===== src/rtl/tff_chain.sv =====
// tff_chain: multi-lane cascade of T flip-flops, selectable level-cascade or binary-counter mode.
// Define TFF_CHAIN_EDGE_CNT_EN to add a saturating per-lane count of q rising edges (edge_cnt).
module tff_chain #(
    parameter int unsigned STAGES = 4,
    parameter int unsigned LANES  = 2,
    parameter int unsigned CNT_W  = 8
) (
    input  logic                     clk,
    input  logic                     rst,
    input  logic                     en,
    input  logic                     clr,
    input  logic                     mode,
    input  logic [LANES-1:0]         data,
    output logic [LANES*STAGES-1:0]  taps,
    output logic [LANES-1:0]         q,
`ifdef TFF_CHAIN_EDGE_CNT_EN
    output logic [LANES*CNT_W-1:0]   edge_cnt,
`endif
    output logic [LANES-1:0]         wrap
);

    localparam int unsigned TW = LANES * STAGES;

    if (STAGES < 1 || LANES < 1 || CNT_W < 1) begin : g_bad_params
        $error("tff_chain: STAGES, LANES and CNT_W must all be >= 1");
    end

    logic [TW-1:0]     stage_q, stage_d;
    logic [LANES-1:0]  wrap_q, wrap_d;
    logic [STAGES-1:0] cur;
    logic [STAGES-1:0] tgl;
    logic              carry;

    // Toggle enables: mode 0 chains on the previous stage, mode 1 on the AND of all lower stages.
    always_comb begin
        stage_d = stage_q;
        wrap_d  = '0;
        cur     = '0;
        tgl     = '0;
        carry   = 1'b0;
        if (clr) begin
            stage_d = '0;
        end else if (en) begin
            for (int l = 0; l < int'(LANES); l++) begin
                cur    = stage_q[l*STAGES +: STAGES];
                tgl    = '0;
                carry  = data[l];
                tgl[0] = data[l];
                for (int k = 1; k < int'(STAGES); k++) begin
                    carry  = carry & cur[k-1];
                    tgl[k] = mode ? carry : cur[k-1];
                end
                stage_d[l*STAGES +: STAGES] = cur ^ tgl;
                wrap_d[l] = mode & data[l] & (&cur);
            end
        end
    end

    always_ff @(posedge clk or posedge rst) begin
        if (rst) begin
            stage_q <= '0;
            wrap_q  <= '0;
        end else begin
            stage_q <= stage_d;
            wrap_q  <= wrap_d;
        end
    end

    assign taps = stage_q;
    assign wrap = wrap_q;

    for (genvar l = 0; l < LANES; l++) begin : g_q
        assign q[l] = stage_q[l*STAGES + STAGES - 1];
    end

`ifdef TFF_CHAIN_EDGE_CNT_EN
    logic [LANES*CNT_W-1:0] cnt_q, cnt_d;
    logic [CNT_W-1:0]       cnt_cur;

    // Count q rising edges per lane, saturating at all-ones.
    always_comb begin
        cnt_d   = cnt_q;
        cnt_cur = '0;
        if (clr) begin
            cnt_d = '0;
        end else if (en) begin
            for (int l = 0; l < int'(LANES); l++) begin
                cnt_cur = cnt_q[l*CNT_W +: CNT_W];
                if (stage_d[l*STAGES + STAGES - 1] && !stage_q[l*STAGES + STAGES - 1]
                    && !(&cnt_cur)) begin
                    cnt_d[l*CNT_W +: CNT_W] = cnt_cur + CNT_W'(1);
                end
            end
        end
    end

    always_ff @(posedge clk or posedge rst) begin
        if (rst) begin
            cnt_q <= '0;
        end else begin
            cnt_q <= cnt_d;
        end
    end

    assign edge_cnt = cnt_q;
`endif

endmodule


===== config.mk =====
export PLATFORM = asap7
export DESIGN_NAME = tff_chain
export DESIGN_NICKNAME = d
export VERILOG_FILES = /design/src/rtl/tff_chain.sv
export SDC_FILE = /design/constraint.sdc
export NUM_CORES = 1
export LEC_CHECK = 0
export BUFFER_PORTS_ARGS = -buffer_cell BUFx2_ASAP7_75t_R
export CAP_MARGIN = 30
export CELL_PAD_IN_SITES_DETAIL_PLACEMENT = 1
export CELL_PAD_IN_SITES_GLOBAL_PLACEMENT = 2
export CORE_ASPECT_RATIO = 1.75
export CORE_MARGIN = 1.2
export CORE_UTILIZATION = 30
export CORNER = WC
export CTS_BUF_LIST = BUFx4_ASAP7_75t_R BUFx8_ASAP7_75t_R
export CTS_CLUSTER_DIAMETER = 8
export DETAILED_ROUTE_END_ITERATION = 8
export PLACE_DENSITY_LB_ADDON = 0.12
export SYNTH_ARGS = -nofsm -noshare
export SYNTH_HDL_FRONTEND = slang
export SYNTH_SLANG_ARGS = --single-unit

===== constraint.sdc =====
# times in ps, capacitances in fF
create_clock -name clk -period 280 [get_ports clk]
set_input_delay 56 -clock clk [delete_from_list [all_inputs] [get_ports clk]]
set_output_delay 56 -clock clk [all_outputs]
set_load 2 [all_outputs]

==> results of run 1 <==
-- metrics by stage --
stage                     instance area [sq um]  power (mW)  TNS [ps]
after global placement                     12.7      0.0368    -0.813
after global routing                       15.0      0.0811      -180
final                                      15.0      0.0781     -66.6
after floorplan                            9.37      0.0316     -5.33
after detailed placement                   12.7      0.0370     -3.47
after CTS                                  14.6      0.0769     -66.9
-- critical path, stage by stage, from the launching register on --
cell         delay (ps)
DFFASRHQNx1          95
BUFx3                40
INVx3                13
BUFx6f               23
-- placed cells by master (no fill, tap or decap), types with 2 or more instances in the layout --
master       synthesis  final
OA211x2              2      2
XNOR2x1              2      2
OR4x2                2      2
AO21x1               2      2
TIEHIx1              1     10
OAI21x1              3      3
AND3x1               6      6
BUFx2                2     28
NAND2x1              3      2
OA21x2               3      3
INVx3                2      3
INVx1               13     11
OR3x1                9      9
AND2x2               2      2
INVx2                2      3
BUFx4                0      3
BUFx3                0     10
DFFASRHQNx1         10     10
BUFx6f               1      6
-- flip-flops by register name, indices dropped and copies added (netlist names) --
name  cells
taps      8
wrap      2
-- power by group through the flow --
stage / Clock (mW) / Combinational [mW] / Sequential (mW)
floorplan: 0 / 0.00919 / 0.0224
global placement: 0 / 0.0146 / 0.0222
detailed placement: 0 / 0.0147 / 0.0223
CTS: 0.0370 / 0.0185 / 0.0214
global route: 0.0390 / 0.0207 / 0.0215
finish: 0.0372 / 0.0195 / 0.0214
-- cell families (layout without fill, tap and decap cells) --
family / after synthesis / after routing
AO/OA/AOI/OAI: 12 / 12
other: 1 / 10
XOR/XNOR: 2 / 2
AND/OR/NAND/NOR: 24 / 24
buffers and inverters: 21 / 66
flip-flops: 10 / 10
-- per-layer routing --
metal	part of all wire [%]	vias up	track usage (%)	routed length, um
M1	-	318	-	-
M2	37	417	8.98	81
M3	53	39	10.8	117
M4	6.4	10	1.62	14
M5	2.3	0	1.93	5
M6	0	0	0	0
M7	0	-	0	0
-- repair_timing --
action / CTS / global route
setup buffers: 14 / 2
hold buffers: 0 / 0
pin swaps: 4 / 4
resized for setup: 15 / 6
setup endpoints to repair: 11 / 15
-- how the worst min path moves through the flow --
stage,start,endpoint,slack [ps],cells after the start
floorplan,rst,taps[0],61,1
global placement,rst,taps[3],100,2
detailed placement,rst,taps[3],99,2
CTS,rst,taps[3],21,2
global route,rst,taps[2],26,2
finish,rst,taps[1],18,2
-- cell type report --
cell class | instances | area, sq um
Sequential cell | 10 | 3.79
Fill cell | 234 | 13.5
Inverter | 18 | 0.977
Timing Repair Buffer | 44 | 3.79
Clock buffer | 4 | 0.481
Tap cell | 52 | 1.52
Tie cell | 10 | 0.437
Multi-Input combinational cell | 38 | 3.98
==> out/metrics.csv, run 1 <==
stage,metric,value,unit
outcome,status,"complete, but fails checks",
outcome,violations,setup timing,
drt,routed_wl,219,um
worst_setup_path,regToRegEndpoint,taps[2],
global_routing,grt_pass1_vias,825,
placement,gp_congestion,0.457,
final_layout,antenna_cells,0,
worst_setup_path,ff2ff_path_depth,5,
clock_network,insertion_delay,68,ps
final_layout,fin_util,52.7,%
global_routing,gr-total-overflow,0,
power_and_ir_drop,power_frac_comb,25.0,%
logic_synthesis,ys_seq_area_share,42.2,%
logic_synthesis,netlist_area,8.98,sq um
clock_network,htree_num_levels,1,
floorplanning,die_h,9.64,um
sta,worst_pin_slew,139,ps
worst_setup_path,endpoint_kind,output pin,
hold_path,hp-class,input port to async pin,
sta,finalCriticalPeriod,296,ps
placement,dp_cells,157,
worst_setup_path,cp_max_fo,2,
logic_synthesis,synth_fa_ha_area_share,0,%
logic_synthesis,synth_top_area_share,42.2,%
power_and_ir_drop,pwr-share-seq,27.4,%
global_routing,grt_first_pass_wirelength,373,um
power_and_ir_drop,p_sw,0.0230,mW
drt,viasPerCell,4.45,
clock_network,cts_max_path_buffers,2,
logic_synthesis,synth_most_common_cell,INVx1,
power_and_ir_drop,switching_share,29.5,%
final_layout,nets,132,
logic_synthesis,synthArstFlopShare,100,%
drt,drt_iter0_drc,4,
drt,drc_errors,0,
floorplanning,dieWidth,6.54,um
worst_setup_path,cp.arrival,240,ps
global_routing,grt_max_degree,11,
clock_network,clkTransAtPathRegs,25,ps
worst_setup_path,crit_path_start,taps[5],
logic_synthesis,yosysWarnings,1,
logic_synthesis,ys.flop_type,DFFASRHQNx1,
sta,period_share,106,%
logic_synthesis,syn_inst,70,
worst_setup_path,cp-endpoint,taps[5],
power_and_ir_drop,powerDensity,5210,nW/um^2
sta,rsz0062_at_grt,true,
worst_setup_path,reg2reg_slack,-9,ps
worst_setup_path,critPathKind,register to output pin,
logic_synthesis,synth.avg_cell_area,0.128,sq um
clock_network,cts_root_buf,BUFx4,
logic_synthesis,synth_area_leaders,"DFFASRHQNx1 42%, OR3x1 8.8%, INVx1 6.3%",
logic_synthesis,synth-compound-area-share,15.6,%
logic_synthesis,synth_top_cell_by_area,DFFASRHQNx1,
power_and_ir_drop,clockPowerShare,47.6,%
sta,hold_slack,18.4,ps
worst_setup_path,r2r_start,taps[0],
logic_synthesis,ys_ff_latch,10,
floorplanning,rows,26,
worst_setup_path,critPathLaunchType,register,
logic_synthesis,synthXorXnorAreaFrac,3.90,%
power_and_ir_drop,p_int,0.0548,mW
drt,vias,784,
placement,dpl.hpwl,162,um
power_and_ir_drop,leakage,202,nW
sta,maxSlewViolCount,0,
global_routing,grt_usage,4.85,%
logic_synthesis,synth_comb_area_leader,simple AND/OR/NAND/NOR gates,
final_layout,fin_cells,176,
sta,hold_viol,0,
floorplanning,start_util,31.6,%
worst_setup_path,crit_required,224,ps
drt,drt-wirelength-per-cell,1.24,um
final_layout,area_delta_synth_final,66.7,%
placement,place_ws,-3.47,ps
final_layout,drive_gt1_share,53.2,%
clock_network,cts_sinks,10,
logic_synthesis,synthSimpleGateAreaFrac,24.2,%
sta,finalSetupViolCount,11,
run,drv_cap,0,
floorplanning,io_pins,19,
placement,port_buffers,18,
drt,first_pass_iters,2,
floorplanning,die-area,63.0,sq um
floorplanning,core,28.4,sq um
sta,fin_skew,1.87,ps
clock_network,cts_inserted_buffers,3,
sta,fin_ws,-15.9,ps
clock_network,cts_tree,done,
sta,clock.fmax,3.38,GHz
logic_synthesis,ys_types,22,
power_and_ir_drop,max-vdd-ir-drop,1.36,mV
sta,slew_headroom,56.4,%
drt,drtAntennaViolNets,0,
logic_synthesis,synthTopCellsByCount,"13 x INVx1, 10 x DFFASRHQNx1, 9 x OR3x1",
Note: power is estimated with default switching activity, not from simulation.
==> run 2: changes to the inputs <==
--- a/config.mk
+++ b/config.mk
@@ -10,13 +10,12 @@
 export CELL_PAD_IN_SITES_DETAIL_PLACEMENT = 1
 export CELL_PAD_IN_SITES_GLOBAL_PLACEMENT = 2
 export CORE_ASPECT_RATIO = 1.75
-export CORE_MARGIN = 1.2
 export CORE_UTILIZATION = 30
 export CORNER = WC
 export CTS_BUF_LIST = BUFx4_ASAP7_75t_R BUFx8_ASAP7_75t_R
 export CTS_CLUSTER_DIAMETER = 8
 export DETAILED_ROUTE_END_ITERATION = 8
-export PLACE_DENSITY_LB_ADDON = 0.12
+export PLACE_DENSITY = 0.88
 export SYNTH_ARGS = -nofsm -noshare
 export SYNTH_HDL_FRONTEND = slang
 export SYNTH_SLANG_ARGS = --single-unit
==> run 2 against run 1 <==
First-iteration DRC count is 50% lower; utilization is 2.8 points lower; the run still ends with setup timing unresolved; flip-flop and latch count stayed put; sequential share of layout area is 1.1 points higher; worst hold slack better by 3.3 ps; cell area is 4.1% lower; register-to-register slack worse by 4 ps; combinational power is 9.7% lower; non-clock buffer count is 3 lower; power is 17% lower.
==> out/metrics.csv, run 2 (synthesized netlist as in run 1, its figures left out) <==
stage,metric,value,unit
sta,hold_viol,0,
drt,vias,765,
final_layout,drive_gt1_share,50.0,%
placement,dp_cells,156,
final_layout,mostFrequentLayoutCell,BUFx2,
placement,place_area,12.6,sq um
final_layout,fin_area,14.4,sq um
sta,slew_headroom,56.7,%
sta,period_share,107,%
power_and_ir_drop,powerDensity,4530,nW/um^2
drt,drt_iter0_drc,2,
drt,viasPerCell,4.45,
final_layout,multi_input_area,3.92,sq um
hold_path,hp-class,input port to async pin,
power_and_ir_drop,max-vdd-ir-drop,1.38,mV
power_and_ir_drop,clockPowerShare,39.5,%
final_layout,area_delta_synth_final,59.9,%
clock_network,clkTransAtPathRegs,21,ps
power_and_ir_drop,p_sw,0.0204,mW
sta,finalSetupViolCount,9,
clock_network,cts_max_path_buffers,2,
run,drv_cap,0,
placement,place_ws,-5.34,ps
power_and_ir_drop,power_frac_comb,27.0,%
floorplanning,start_util,31.2,%
power_and_ir_drop,pwr-share-seq,33.4,%
floorplanning,io_pins,19,
worst_setup_path,cp_max_fo,5,
drt,first_pass_iters,2,
final_layout,nets,129,
final_layout,final-seq-area,3.79,sq um
final_layout,fillCellCount,236,
worst_setup_path,cp.arrival,242,ps
global_routing,grt_usage,5.01,%
final_layout,fin_util,49.8,%
sta,hold_slack,21.7,ps
sta,rsz0062_at_grt,true,
drt,drtAntennaViolNets,0,
outcome,status,"complete, but fails checks",
worst_setup_path,critPathLaunchType,register,
final_layout,fin_cells,172,
power_and_ir_drop,leakage,187,nW
sta,maxSlewViolCount,0,
floorplanning,die-area,56.7,sq um
power_and_ir_drop,switching_share,31.4,%
clock_network,insertion_delay,67,ps
placement,port_buffers,18,
clock_network,cts_tree,done,
sta,clock.fmax,3.35,GHz
global_routing,gr-total-overflow,0,
final_layout,final_cell_mix,"26 x BUFx2, 12 x INVx1, 11 x BUFx3, 10 x DFFASRHQNx1, 10 x TIEHIx1",
sta,fin_skew,0.210,ps
drt,drc_errors,0,
sta,worst_pin_slew,139,ps
global_routing,grt_first_pass_wirelength,352,um
sta,finalCriticalPeriod,298,ps
global_routing,grt_pass1_vias,852,
power_and_ir_drop,power,0.0650,mW
drt,routed_wl,207,um
clock_network,cts_root_buf,BUFx4,
clock_network,cts_sinks,10,
worst_setup_path,critPathKind,register to output pin,
floorplanning,dieWidth,6.14,um
floorplanning,core,28.8,sq um
clock_network,hold_buffers,0,
final_layout,largest_register_ffs,8,
worst_setup_path,endpoint_kind,output pin,
placement,dpl.hpwl,160,um
clock_network,htree_num_levels,1,
floorplanning,rows,26,
final_layout,antenna_cells,0,
power_and_ir_drop,p_int,0.0444,mW
global_routing,grt_max_degree,11,
placement,gp_congestion,0.498,
floorplanning,die_h,9.24,um
sta,fin_ws,-18.4,ps
drt,drt-wirelength-per-cell,1.20,um
sta,setup_tns,-67.8,ps
clock_network,cts_inserted_buffers,3,
worst_setup_path,crit_required,224,ps
outcome,violations,setup timing,
run 2: changes by cell type in the layout (fill, tap and decap cells not counted), sizes merged:
cell / delta
BUF: -4
run 2: layout make-up:
class | instances | share of cell area [%]
Multi-Input combinational cell | 38 | 27.3
Sequential cell | 10 | 26.4
Timing Repair Buffer | 41 | 24.0
Tap cell | 52 | 10.6
Inverter | 18 | 6.60
Tie cell | 10 | 3.05
Clock buffer | 3 | 2.13
run 2: what timing repair did:
item | CTS | global route
pin swaps | 4 | 5
hold endpoints to repair | 0 | 0
setup buffers | 11 | 3
endpoints found under the setup margin | 12 | 14
gates resized for setup | 7 | 11
run 2: critical path, stage by stage, from the launching register on:
cell	delay, ps
DFFASRHQNx1	115
INVx2	27
BUFx3	33
run 2: path summary, 6_finish.rpt:
kind	from	end	slack, ps	cells after the start
max in group asynchronous	rst	taps[0]	229	2
max	taps[0]	taps[0]	-18	2
min in group clk	data[1]	taps[4]	46	3
min reg2reg	taps[2]	wrap[0]	127	3
min	rst	taps[3]	22	2
max reg2reg	taps[1]	wrap[0]	-13	4
run 2: power by group through the flow:
stage | sequential, mW | combinational [mW] | clock (mW)
after CTS | 0.0218 | 0.0162 | 0.0259
after global placement | 0.0223 | 0.0139 | 0
after detailed placement | 0.0224 | 0.0141 | 0
final | 0.0217 | 0.0176 | 0.0257
after floorplan | 0.0224 | 0.00919 | 0
after global routing | 0.0218 | 0.0186 | 0.0268
run 2: metal layers:
metal / GRT usage [%] / vias up / wire, um
M6: 0 / 0 / 0
M4: 2.28 / 9 / 17
M2: 8.44 / 425 / 63
M5: 2.04 / 0 / 5
M7: 0 / - / 0
M1: - / 310 / -
M3: 11.3 / 21 / 120
==> run 3: changes to the inputs <==
--- a/config.mk
+++ b/config.mk
@@ -15,6 +15,7 @@
 export CTS_BUF_LIST = BUFx4_ASAP7_75t_R BUFx8_ASAP7_75t_R
 export CTS_CLUSTER_DIAMETER = 8
 export DETAILED_ROUTE_END_ITERATION = 8
+export GPL_TIMING_DRIVEN = 0
 export PLACE_DENSITY = 0.88
 export SYNTH_ARGS = -nofsm -noshare
 export SYNTH_HDL_FRONTEND = slang
==> run 3 against run 2 <==
The run still ends with setup timing unresolved; global-route usage hardly changed; die area did not move; count of clock-buffer cells in the layout stayed put; utilization fell by 0.66 points; first-iteration DRC count increased to 4.0 times the previous value; worst setup slack improved by 2.4 ps; wire length rose by 1.4%; fmax up 0.80%; critical endpoint is now taps[7]; non-clock buffer count shrank 4.
==> out/metrics.csv, run 3 (synthesized netlist as in run 1, its figures left out) <==
stage,metric,value,unit
outcome,status,"complete, but fails checks",
outcome,violations,setup timing,
floorplanning,die-area,56.7,sq um
sta,worst_pin_slew,138,ps
clock_network,cts_inserted_buffers,3,
final_layout,fin_util,49.2,%
global_routing,grt_usage,5.05,%
placement,place_ws,-13.9,ps
worst_setup_path,critPathLaunchType,register,
final_layout,antenna_cells,0,
clock_network,cts_max_path_buffers,2,
sta,hold_slack,21.1,ps
global_routing,gr-total-overflow,0,
placement,dp_cells,148,
final_layout,mostFrequentLayoutCell,BUFx2,
worst_setup_path,cp.arrival,240,ps
run,drv_cap,0,
final_layout,area_delta_synth_final,57.8,%
hold_path,hp-class,input port to async pin,
global_routing,grt_first_pass_wirelength,347,um
worst_setup_path,crit_required,224,ps
power_and_ir_drop,max-vdd-ir-drop,1.21,mV
drt,routed_wl,210,um
floorplanning,die_h,9.24,um
sta,fin_skew,0.228,ps
drt,viasPerCell,4.56,
final_layout,drive_gt1_share,49.1,%
sta,hold_viol,0,
clock_network,cts_root_buf,BUFx4,
worst_setup_path,endpoint_kind,output pin,
final_layout,nets,125,
sta,period_share,106,%
final_layout,largest_register_ffs,8,
drt,drtAntennaViolNets,0,
power_and_ir_drop,leakage,185,nW
drt,drt_iter0_drc,8,
global_routing,grt_pass1_vias,830,
final_layout,fin_cells,168,
power_and_ir_drop,powerDensity,4590,nW/um^2
worst_setup_path,reg2reg_slack,-6,ps
floorplanning,dieWidth,6.14,um
floorplanning,rows,26,
sta,rsz0062_at_grt,true,
sta,finalCriticalPeriod,296,ps
final_layout,final_cell_mix,"19 x BUFx2, 14 x BUFx3, 12 x INVx1, 10 x DFFASRHQNx1, 10 x TIEHIx1",
drt,drt-wirelength-per-cell,1.25,um
worst_setup_path,critPathKind,register to output pin,
global_routing,grt_max_degree,11,
sta,maxSlewViolCount,0,
clock_network,cts_tree,done,
floorplanning,io_pins,19,
clock_network,clkTransAtPathRegs,22,ps
sta,slew_headroom,56.9,%
clock_network,htree_num_levels,1,
sta,clock.fmax,3.38,GHz
worst_setup_path,cp_max_fo,3,
sta,setup_tns,-60.8,ps
drt,first_pass_iters,2,
sta,finalSetupViolCount,7,
floorplanning,core,28.8,sq um
placement,gp_congestion,0.507,
clock_network,insertion_delay,67,ps
sta,fin_ws,-16.0,ps
drt,drc_errors,0,
drt,vias,766,
final_layout,fin_area,14.2,sq um
placement,place_area,12.1,sq um
placement,port_buffers,17,
power_and_ir_drop,power,0.0650,mW
floorplanning,start_util,31.2,%
placement,dpl.hpwl,157,um
clock_network,cts_sinks,10,
final_layout,fillCellCount,217,
## run 3: cell count changes in the layout (fill, tap and decap cells not counted)
| cell | change |
|---|---|
| NAND2x1 | -1 |
| NAND2x2 | +1 |
| BUFx3 | +3 |
| BUFx2 | -7 |
## run 3: timing repair
item,CTS,global route
pin swaps,3,6
setup endpoints to repair,13,17
setup buffers,16,2
gates resized for setup,8,11
hold buffers,0,0
## run 3: final timing paths
path                       cells after the start       to     from
max                                            3  taps[7]  taps[7]
min                                            2  taps[3]      rst
max reg2reg                                    4  wrap[0]  taps[1]
min reg2reg                                    3  wrap[0]  taps[0]
max in group asynchronous                      2  taps[6]      rst
min in group clk                               4  taps[6]       en
## run 3: report_power, final
group	total (mW)	switching [mW]	leakage, nW	internal (mW)
sequential	0.0217	0.000970	18.7	0.0207
clock	0.0257	0.0107	4.95	0.0150
combinational	0.0176	0.00881	161	0.00864
## run 3: final cells by class
| class | count | area, sq um | area share [%] |
|---|---|---|---|
| multi-input cells | 38 | 3.98 | 28.1 |
| flip-flops and latches | 10 | 3.79 | 26.7 |
| well taps | 52 | 1.52 | 10.7 |
| inverters | 18 | 0.948 | 6.69 |
| tie cells | 10 | 0.437 | 3.09 |
| clock buffers | 3 | 0.306 | 2.16 |
| repair buffers | 35 | 2.96 | 20.9 |
| plain buffers | 2 | 0.233 | 1.65 |
## run 3: per-layer routing
metal	track usage (%)	share of wire, %	vias to the layer above	wire length (um)
M4	2.36	9.0	11	19
M7	0	0	-	0
M3	11.1	56	29	117
M5	2.63	3.8	0	8
M1	-	-	302	-
M6	0	0	0	0
M2	8.28	31	424	65
## run 3: critical path: stages, from the launching register on
cell and delay (ps):
DFFASRHQNx1 99, INVx2 22, BUFx3 29, BUFx6f 22
